===== src/rtl/bolme_birimi.sv =====
`default_nettype none
// ============================================================================
// Module   : bolme_birimi
// Brief    : Iterative radix-2 restoring divider for DIV/DIVU/REM/REMU in YURUT.
// Revision : 1.0 - initial release
// ============================================================================
module bolme_birimi #(
    parameter int VERI_BIT = 32
) (
    input  logic                clk_i,
    input  logic                rst_i,
    input  logic                istek_i,
    input  logic [1:0]          islem_i,
    input  logic [VERI_BIT-1:0] bolunen_i,
    input  logic [VERI_BIT-1:0] bolen_i,
    input  logic                durdur_i,
    input  logic                iptal_i,
    output logic [VERI_BIT-1:0] sonuc_o,
    output logic                sonuc_gecerli_o,
    output logic                hazir_o
);

    localparam int                  c_SAYAC_W  = $clog2(VERI_BIT);
    localparam logic [c_SAYAC_W-1:0] c_SON     = c_SAYAC_W'(VERI_BIT - 1);
    localparam logic [c_SAYAC_W-1:0] c_SAYAC_1 = c_SAYAC_W'(1);
    localparam logic [VERI_BIT-1:0] c_EN_KUCUK = {1'b1, {(VERI_BIT-1){1'b0}}};

    localparam logic [1:0] c_BOSTA   = 2'd0;
    localparam logic [1:0] c_HESAPLA = 2'd1;
    localparam logic [1:0] c_BITTI   = 2'd2;

    logic [1:0]          r_durum;
    logic [c_SAYAC_W-1:0] r_sayac;
    logic                r_kalan_sec;
    logic                r_bolum_isaret;
    logic                r_kalan_isaret;
    logic [VERI_BIT-1:0] r_bolen;
    logic [VERI_BIT-1:0] r_bolum;
    logic [VERI_BIT-1:0] r_kalan;
    logic [VERI_BIT-1:0] r_sonuc;
    logic                r_gecerli;

    logic                w_isaretli;
    logic                w_a_neg;
    logic                w_b_neg;
    logic [VERI_BIT-1:0] w_a_mag;
    logic [VERI_BIT-1:0] w_b_mag;
    logic                w_sifira;
    logic                w_tasma;
    logic [VERI_BIT:0]   w_kaydir;
    logic [VERI_BIT:0]   w_fark;
    logic [VERI_BIT-1:0] w_yeni_kalan;
    logic [VERI_BIT-1:0] w_yeni_bolum;
    logic [VERI_BIT-1:0] w_son_bolum;
    logic [VERI_BIT-1:0] w_son_kalan;

    assign w_isaretli = ~islem_i[0];
    assign w_a_neg    = w_isaretli & bolunen_i[VERI_BIT-1];
    assign w_b_neg    = w_isaretli & bolen_i[VERI_BIT-1];
    assign w_a_mag    = w_a_neg ? -bolunen_i : bolunen_i;
    assign w_b_mag    = w_b_neg ? -bolen_i : bolen_i;
    assign w_sifira   = (bolen_i == '0);
    assign w_tasma    = w_isaretli & (bolunen_i == c_EN_KUCUK) & (bolen_i == '1);

    // Partial remainder stays below |b|, so the shifted value fits in VERI_BIT+1 bits.
    assign w_kaydir     = {r_kalan, r_bolum[VERI_BIT-1]};
    assign w_fark       = w_kaydir - {1'b0, r_bolen};
    assign w_yeni_kalan = w_fark[VERI_BIT] ? w_kaydir[VERI_BIT-1:0] : w_fark[VERI_BIT-1:0];
    assign w_yeni_bolum = {r_bolum[VERI_BIT-2:0], ~w_fark[VERI_BIT]};
    assign w_son_bolum  = r_bolum_isaret ? -w_yeni_bolum : w_yeni_bolum;
    assign w_son_kalan  = r_kalan_isaret ? -w_yeni_kalan : w_yeni_kalan;

    always_ff @(posedge clk_i) begin
        if (rst_i) begin
            r_durum        <= c_BOSTA;
            r_sayac        <= '0;
            r_kalan_sec    <= 1'b0;
            r_bolum_isaret <= 1'b0;
            r_kalan_isaret <= 1'b0;
            r_bolen        <= '0;
            r_bolum        <= '0;
            r_kalan        <= '0;
            r_sonuc        <= '0;
            r_gecerli      <= 1'b0;
        end else if (iptal_i) begin
            r_durum   <= c_BOSTA;
            r_gecerli <= 1'b0;
        end else begin
            case (r_durum)
                c_BOSTA: begin
                    if (istek_i) begin
                        r_kalan_sec    <= islem_i[1];
                        r_bolum_isaret <= w_a_neg ^ w_b_neg;
                        r_kalan_isaret <= w_a_neg;
                        r_bolen        <= w_b_mag;
                        r_bolum        <= w_a_mag;
                        r_kalan        <= '0;
                        r_sayac        <= '0;
                        if (w_sifira) begin
                            r_sonuc   <= islem_i[1] ? bolunen_i : '1;
                            r_gecerli <= 1'b1;
                            r_durum   <= c_BITTI;
                        end else if (w_tasma) begin
                            r_sonuc   <= islem_i[1] ? '0 : c_EN_KUCUK;
                            r_gecerli <= 1'b1;
                            r_durum   <= c_BITTI;
                        end else begin
                            r_durum <= c_HESAPLA;
                        end
                    end
                end
                c_HESAPLA: begin
                    r_kalan <= w_yeni_kalan;
                    r_bolum <= w_yeni_bolum;
                    r_sayac <= r_sayac + c_SAYAC_1;
                    if (r_sayac == c_SON) begin
                        r_sonuc   <= r_kalan_sec ? w_son_kalan : w_son_bolum;
                        r_gecerli <= 1'b1;
                        r_durum   <= c_BITTI;
                    end
                end
                c_BITTI: begin
                    if (!durdur_i) begin
                        r_gecerli <= 1'b0;
                        r_durum   <= c_BOSTA;
                    end
                end
                default: begin
                    r_gecerli <= 1'b0;
                    r_durum   <= c_BOSTA;
                end
            endcase
        end
    end

    assign sonuc_o         = r_sonuc;
    assign sonuc_gecerli_o = r_gecerli;
    assign hazir_o         = ~(istek_i && (r_durum != c_BITTI));

endmodule
`default_nettype wire

===== config.mk =====
export PLATFORM = asap7
export DESIGN_NAME = bolme_birimi
export DESIGN_NICKNAME = d
export VERILOG_FILES = /design/src/rtl/bolme_birimi.sv
export SDC_FILE = /design/constraint.sdc
export NUM_CORES = 1
export LEC_CHECK = 0
export BUFFER_PORTS_ARGS = -buffer_cell BUFx4_ASAP7_75t_R
export CORE_ASPECT_RATIO = 0.9
export CORE_MARGIN = 3
export CORE_UTILIZATION = 35
export CORNER = BC
export CTS_CLUSTER_SIZE = 24
export DETAILED_ROUTE_END_ITERATION = 10
export SYNTH_ARGS = -nofsm -noshare
export SYNTH_HDL_FRONTEND = slang
export SYNTH_SLANG_ARGS = --single-unit

===== constraint.sdc =====
# times in ps, capacitances in fF
create_clock -name clk_i -period 640 [get_ports clk_i]
set_input_delay 32 -clock clk_i [delete_from_list [all_inputs] [get_ports clk_i]]
set_output_delay 32 -clock clk_i [all_outputs]
set_load 0.5 [all_outputs]

==> impl_metrics.toml, run 1 <==
[finish]
fin_nets = 1763
final_core_util_pct = 38.58
syn_to_final_growth_pct = 8.777
antenna_cells = 0
fillerInstances = 2659
drive_gt1_share_pct = 42.96

[floorplanning]
die_x_um = 31.20
initial_utilization_pct = 35.46
rows = 83
design.core.area_sq_um = 563.9
num_io_pins = 105
die_y_um = 28.68
die_area_sq_um = 894.6

[clock_network]
cts_tree = "built"
cts_setup_buffers = 0
cts_sinks = 139
clock_latency_ps = 62
clockBufferDepth = 2
cts_buffers = 17
cts-hold-fix-buffers = 1
clk_pin_slew_ps = 11
cts_max_level = 4
cts_resized = 0
cts_root_buffer = "BUFx8"

[sta]
setup_tns_ps = 0
hold_viol_final = 0
finalMaxSlewViolations = 0
min_period_ps = 540.2
period_share_pct = 84.41
final.setup.worst_slack_ps = 99.76
rsz0062_at_grt = "no"
worst_pin_slew_ps = 237.1
fin_skew_ps = 5.323
max_freq_ghz = 1.851
setup_viol = 0
relSlewSlack_pct = 25.90

[power]
pwr-share-comb_pct = 28.6
power.total_uw = 1226
clock_power_share_pct = 41.0
p_per_area_nw_per_um2 = 5634
power_frac_seq_pct = 30.4
p_leak_uw = 0.1594
switching_power_uw = 370.3
peakVddDrop_uv = 2766
power_switching_share_pct = 30.21
intPower_uw = 855.2

[synth]
synth_cell_types = 40
synth_compound_area_share_pct = 32.34
postSynthCellCount = 1667
synthFlopType = "DFFHQNx1"
yosysWarnings = 1
synth_fa_ha_area_share_pct = 1.480
synthArstFlopShare_pct = 0
synth_comb_area_leader = "compound AO/OA/AOI/OAI gates"
yosys.area_share.simple_pct = 25.71
syn-cell-area_sq_um = 200.0
ys_ff_latch = 139
synth-seq-area-share_pct = 20.27
synth.avg_cell_area_sq_um = 0.1200
synth_fp_nets = 1739
synth-xor-area-share_pct = 13.15

[job]
maxCapViolCount = 0

[run_status]
status = "finished, final reports clean"

[detailed_routing]
drt-initial-drc-count = 436
drcViolationCount = 0
firstDrtPassIters = 5
vias = 16080
routed_wirelength_um = 5823
ant_nets = 0
wl_per_cell_um = 3.046
avgViaCountPerCell = 8.410

[worst_setup_path]
cp.arrival_ps = 590
r2r-start = "r_bolen[0]"
path_max_fanout = 19
required_ps = 690
cp-end-kind = "flop"
crit_type = "flop to flop"
cp-start-kind = "flop"
cp-startpoint = "r_bolen[0]"

[placed_design]
port_buffers = 104
hpwl_um = 4437
globalplace.congestion = 0.6213
dp_slack_ps = 58.98

[global_routing]
grt_use_total_pct = 7.526
grt-ovfl-total = 0
grt_pass1_vias = 13700
grt_pass1_wl_um = 8381
grt_max_degree = 58

[min_path]
hold_path.class = "input port to flop"
hold_start = "islem_i[0]"
-- registers in the layout (all words and copies together), names as in the netlist --
signal / flops
r_bolen: 32
r_bolum: 32
r_bolum_isaret: 1
r_durum: 2
r_kalan: 32
r_kalan_isaret: 1
r_kalan_sec: 1
r_sayac: 5
sonuc_gecerli_o: 1
sonuc_o: 32
-- cell usage in the layout, fill, tap and decap left out, drive strengths merged --
master	n
AND5	12
NAND2	120
OR2	30
AOI21	26
OA22	6
AO31	7
OA21	98
AO21	133
AO221	19
MAJ	21
OA31	6
OAI22	14
NOR3	5
XOR2	45
OA211	113
AND4	25
AO211	14
AOI211	34
OR3	88
BUF	143
FA	1
OA222	2
AOI221	1
AO32	15
OR5	9
OR4	26
NOR2	39
OAI21	29
AOI22	9
AO22	15
NAND3	12
INV	138
AND2	118
AND3	73
DFFHQN	139
XNOR2	119
-- Yosys cell counts (26+ instances only) --
library cell	instances	share of area, %
OA21x2	98	5.0
AND3x1	73	3.2
AOI211x1	34	3.0
INVx1	129	2.8
XNOR2x2	119	9.5
NOR2x1	39	1.7
AND2x2	118	5.2
OAI21x1	29	1.7
NAND2x1	120	5.2
AOI21x1	26	1.5
OA211x2	113	6.6
BUFx2	113	4.1
OR3x1	88	3.8
AO21x1	132	5.8
OR2x2	29	1.3
DFFHQNx1	139	20
XOR2x2	45	3.6
OR4x1	26	1.3
-- final cells by class --
| type | instances | area [sq um] | share of cell area [%] |
|---|---|---|---|
| clock inverter | 9 | 0.8165 | 0.3753 |
| sequential | 139 | 40.53 | 18.63 |
| clock buffer | 23 | 7.086 | 3.257 |
| timing repair buffer | 120 | 12.06 | 5.543 |
| tap | 208 | 6.065 | 2.788 |
| inverter | 129 | 5.642 | 2.594 |
| multi-input combinational | 1284 | 145.3 | 66.81 |
-- final timing paths --
check / to / slack (ps) / cells after the start
worst max-delay path: sonuc_o[23] / 100 / 18
worst min register to register: sonuc_o[13] / 41 / 1
worst min-delay path: r_bolum_isaret / 9 / 4
worst max register to register: sonuc_o[23] / 100 / 18
-- worst max-delay path, stage by stage (launching register included) --
cell	delay, ps
DFFHQNx1	50
INVx1	14
AND2x2	20
FAx1	19
MAJx2	27
MAJx2	24
AO21x1	21
AO221x1	32
AO21x1	24
BUFx3	28
AO21x1	38
OR3x1	28
NAND3x1	26
AND5x1	37
AND5x1	38
NOR2x1	23
OR4x1	35
NAND3x1	13
AO32x1	20
-- logic make-up after synthesis --
kind of cell / Yosys count
simple gates: 557
compound gates: 541
buf+inv: 244
xor+xnor: 164
flops: 139
fa+ha+maj: 22
-- metrics by stage --
stage                     std cells  cell area, sq um  hold slack, ps
final                          1912             217.5           8.658
after floorplan                1667             200.0           39.04
after CTS                      1912             217.5           5.093
after global placement         1879             209.6           40.93
after detailed placement       1879             209.6           40.52
after global routing           1912             217.5           7.496
-- routing by layer --
layer | wire length, um | global-route usage (%)
M7 | 0 | 0
M6 | 0 | 0
M5 | 137 | 1.575
M4 | 706 | 3.014
M3 | 2494 | 13.14
M2 | 2484 | 19.08
-- power groups by stage --
stage / Sequential [uW] / Combinational (uW) / Clock (uW)
after floorplan: 374 / 297 / 0
after detailed placement: 382 / 347 / 0
after global routing: 374 / 363 / 518
after global placement: 382 / 346 / 0
after CTS: 373 / 349 / 505
final: 373 / 350 / 503
(Power assumes the default switching activity.)
==> run 2, diff against run 1 <==
Clock period 640 ps to 525 ps, I/O delays scaled along.
==> run 2 against run 1 <==
  * Final cell count rose by 1.4%
  * Clock skew rose by 6.3 ps
  * Hold slack got worse by 4.9 ps
  * Utilization rose by 0.47 points
  * Sequential share of layout area fell by 0.22 points
  * Fmax rose by 9.8%
  * Total power rose by 23%
  * Combinational power rose by 24%
  * First-iteration DRC count rose by 0.69%
  * Die area did not move
  * Critical endpoint unchanged
  * Routed wire length rose by 1.3%
==> impl_metrics.toml, run 2 (same netlist as run 1, synthesis figures left out) <==
[worst_setup_path]
cp-startpoint = "r_bolen[0]"
cp-start-kind = "flop"
path_cells = "INVx1, AND2x2, FAx1, MAJx2, MAJx2, AO21x1, AO221x1, AO21x1, BUFx6f, AO21x1, AND4x1, AO221x1, AND5x1, AND5x1, NOR2x1, OR4x1, NAND3x1, AO32x1"
r2r-end = "sonuc_o[23]"
crit_end = "sonuc_o[23]"
r2r-start = "r_bolen[0]"
slowest_stage = "DFFHQNx1"
cp.depth = 18
worst-path-buf-inv = 2
required_ps = 577
path_common_cell = "AO21x1"
r2r_setup_slack_ps = 33
crit_type = "flop to flop"
critPathTopFamily = "simple AND/OR/NAND/NOR gates"
r2r_cells = 18
cp.arrival_ps = 544
cpPeakStageDelay_ps = 39
path_max_fanout = 19
cp-end-kind = "flop"

[finish]
syn_to_final_growth_pct = 10.10
fin_nets = 1789
layout_common_cells = "DFFHQNx1, AO21x1, INVx1"
antenna_cells = 0
design_area_sq_um = 220.2
final_core_util_pct = 39.05
mostFrequentLayoutCell = "DFFHQNx1"
drive_gt1_share_pct = 43.82

[sta]
worst_pin_slew_ps = 236.6
max_freq_ghz = 2.033
period_share_pct = 93.69
setup_tns_ps = 0
hold_viol_final = 0
setup_viol = 0
min_period_ps = 491.9
relSlewSlack_pct = 26.06
hold-worst-slack_ps = 3.770
rsz0062_at_grt = "no"
fin_skew_ps = 11.59
finalMaxSlewViolations = 0

[clock_network]
clock_latency_ps = 66
clk_pin_slew_ps = 12
cts_sinks = 139
cts_max_level = 4
cts_buffers = 17
cts_root_buffer = "BUFx8"
cts_tree = "built"
clockBufferDepth = 2

[power]
p_per_area_nw_per_um2 = 6826
peakVddDrop_uv = 3777
p_leak_uw = 0.1628
power.total_uw = 1503

[placed_design]
globalplace.congestion = 0.6030
postPlaceCellArea_sq_um = 211.7
port_buffers = 104
hpwl_um = 4549

[detailed_routing]
drcViolationCount = 0
wl_per_cell_um = 3.043
avgViaCountPerCell = 8.455
wl_m2_um = 2473
wl_m3_um = 2546
routed_wirelength_um = 5898
drt-initial-drc-count = 439
vias = 16385
firstDrtPassIters = 4
ant_nets = 0
wl_m4_um = 753

[floorplanning]
die_area_sq_um = 894.6
num_io_pins = 105
initial_utilization_pct = 35.46
design.core.area_sq_um = 563.9
die_y_um = 28.68
die_x_um = 31.20
rows = 83

[global_routing]
grt-ovfl-total = 0
grt_pass1_vias = 13904
grt_max_degree = 82
grt_pass1_wl_um = 8489
grt_use_total_pct = 7.608

[min_path]
hold_path.class = "input port to flop"

[job]
maxCapViolCount = 0

[run_status]
status = "finished, final reports clean"
==> run 2: changes by cell type in the layout (fill, tap and decap cells not counted), moves of 2 or more <==
cell    change
BUFx3      +21
INVx3       -2
BUFx6f      +2
INVx5       +2
BUFx2       +3
INVx6       -2
BUFx12      +3
==> run 2: power breakdown <==
group | internal (uW) | switching [uW] | total (uW)
combinational | 222 | 211 | 434
sequential | 423 | 28.3 | 452
clock | 408 | 210 | 618
==> run 2: what timing repair did <==
| action | CTS | global route |
|---|---|---|
| resized for setup | 0 | 0 |
| endpoints found under the hold margin | 5 | 0 |
| hold buffers | 4 | 0 |
| setup buffers | 0 | 0 |
==> run 2: stage by stage <==
stage	worst slack, ps	instances
finish	33.11	1938
CTS	30.79	1938
global placement	9.931	1902
global route	16.33	1938
floorplan	13.32	1667
detailed placement	6.335	1902
==> run 2: layout make-up <==
class                      count  area (sq um)
timing repair buffer         146         14.41
tap                          208         6.065
clock inverter                 8        0.9623
inverter                     129         5.642
sequential                   139         40.53
multi-input combinational   1284         145.3
clock buffer                  24         7.232
fill                        2739         343.7
==> run 2: how the worst min path moves through the flow <==
stage / cells past startpoint / from / to / slack, ps
finish: 3 / bolen_i[4] / r_bolen[4] / 4
global route: 3 / bolen_i[4] / r_bolen[4] / 2
CTS: 4 / iptal_i / r_durum[0] / 0.02
detailed placement: 1 / sonuc_o[13] / sonuc_o[13] / 40
global placement: 1 / sonuc_o[13] / sonuc_o[13] / 41
floorplan: 2 / iptal_i / r_durum[0] / 37
==> run 2: worst min-delay path: stages <==
cell	delay, ps
BUFx4	16
XOR2x2	18
OA211x2	20
==> run 2: metal layers <==
layer / global-route usage, % / vias to the layer above / share of wire [%]
M2: 18.92 / 9084 / 42
M7: 0 / - / 0
M5: 1.452 / 0 / 2.1
M6: 0 / 0 / 0
M3: 13.53 / 1137 / 43
M1: - / 6065 / -
M4: 3.279 / 99 / 13
==> run 3, diff against run 2 <==
Settings changed: CORE_UTILIZATION 35 to 60, GPL_TIMING_DRIVEN set to 0, HOLD_SLACK_MARGIN set to 15.0, PLACE_DENSITY set to 0.81.
==> run 3 against run 2 <==
  * Hold slack better by 14 ps
  * Largest cell class unchanged
  * Final cell count is 4.6% higher
  * Sequential power hardly changed
  * Total power is 9.3% lower
  * Combinational power is 6.9% higher
  * Clock skew is 7.3 ps lower
  * Utilization is 31 points higher
  * Register-to-register slack worse by 19 ps
  * Largest power group is now combinational cells
==> impl_metrics.toml, run 3 (same netlist as run 1, synthesis figures left out) <==
[sta]
fin_skew_ps = 4.242
hold_viol_final = 0
period_share_pct = 99.37
setup_viol = 0
min_period_ps = 521.7
relSlewSlack_pct = 75.99
worst_pin_slew_ps = 76.85
rsz0062_at_grt = "no"
max_freq_ghz = 1.917
finalMaxSlewViolations = 0

[power]
p_leak_uw = 0.1685
peakVddDrop_uv = 3482
p_per_area_nw_per_um2 = 5960

[placed_design]
place_inst = 1895
postPlaceCellArea_sq_um = 214.1
globalplace.congestion = 0.6576
hpwl_um = 4839
port_buffers = 102

[detailed_routing]
drcViolationCount = 0
wl_per_cell_um = 2.981
ant_nets = 0
routed_wirelength_um = 6045
firstDrtPassIters = 4
vias = 17526
drt-initial-drc-count = 506
avgViaCountPerCell = 8.642

[clock_network]
cts_buffers = 17
cts_root_buffer = "BUFx4"
clockBufferDepth = 2
clock_latency_ps = 66
clk_pin_slew_ps = 15
cts_tree = "built"
cts_sinks = 139
cts_max_level = 4

[global_routing]
grt_pass1_vias = 15379
grt_pass1_wl_um = 8758
grt_use_total_pct = 11.89
grt_max_degree = 20
grt-ovfl-total = 0

[worst_setup_path]
cp-end-kind = "flop"
cp-start-kind = "input port"
required_ps = 580
crit_type = "input port to flop"
cp.arrival_ps = 577
path_max_fanout = 10

[floorplanning]
die_x_um = 25.24
die_area_sq_um = 588.7
initial_utilization_pct = 61.33
num_io_pins = 105
design.core.area_sq_um = 326.1
rows = 63
die_y_um = 23.32

[run_status]
status = "finished, final reports clean"

[finish]
fin_cells = 2028
layout_common_cells = "BUFx2, DFFHQNx1, AO21x1"
syn_to_final_growth_pct = 14.37
drive_gt1_share_pct = 49.26
final_core_util_pct = 70.15
design_area_sq_um = 228.7
fin_nets = 1961
mostFrequentLayoutCell = "BUFx2"
antenna_cells = 0

[job]
maxCapViolCount = 0

[min_path]
hold_path.class = "input port to flop"
run 3: path summary, 6_finish.rpt:
path         slack (ps)           from           to  cells after the start
min reg2reg          41     sonuc_o[7]   sonuc_o[7]                      1
min                  18  bolunen_i[29]  r_bolum[29]                      5
max                   3     bolen_i[3]   sonuc_o[3]                     18
max reg2reg          14     r_bolen[0]  sonuc_o[22]                     19
run 3: layout make-up:
| class | instances | area (sq um) |
|---|---|---|
| sequential | 139 | 40.56 |
| timing repair buffer | 205 | 18.04 |
| inverter | 129 | 5.642 |
| multi-input combinational | 1284 | 145.7 |
| clock buffer | 20 | 4.155 |
| fill | 1723 | 97.35 |
| clock inverter | 12 | 2.464 |
| tap | 126 | 3.674 |
| buffer | 113 | 8.456 |
run 3: layer usage:
metal	vias up	wire [um]	GRT usage, %
M5	6	214	2.862
M6	2	3	0
M2	9372	1994	25.66
M3	1560	2710	22.62
M7	-	0	0
M4	178	1122	6.754
M1	6408	-	-
run 3: stage by stage:
step                      TNS, ps  setup slack, ps  power (uW)  hold slack, ps
after floorplan                 0            13.32       817.7           36.93
after global placement     -952.0           -39.92       894.1           40.41
after detailed placement    -1008           -41.69       897.7           40.84
after CTS                       0            1.709        1350           15.14
after global routing            0            1.642        1387           15.32
final                           0            3.323        1363           17.70
run 3: report_power, final:
group,internal [uW],switching (uW),total (uW),leakage [uW]
Clock,244,206,450,0.00516
Sequential,422,26.7,449,0.0228
Combinational,238,226,464,0.140
run 3: critical path: stages:
cell and delay, ps:
BUFx2 11, BUFx4 19, OR5x1 41, OR4x1 40
OR4x1 39, OR4x1 39, OR5x1 35, BUFx3 19
OR4x1 33, OR4x1 34, OR3x1 34, OR3x1 35
OA211x2 36, AO21x2 26, NOR2x1 25, BUFx2 32
OA211x2 26, OA21x2 17
run 3: timing repair:
| item | 4_1_cts | 5_1_grt |
|---|---|---|
| gates cloned | 0 | 0 |
| pin swaps | 1 | 3 |
| hold buffers | 99 | 0 |
| endpoints found under the hold margin | 76 | 0 |
| setup endpoints to repair | 17 | 18 |
| gates resized for setup | 3 | 11 |
| setup buffers | 1 | 3 |
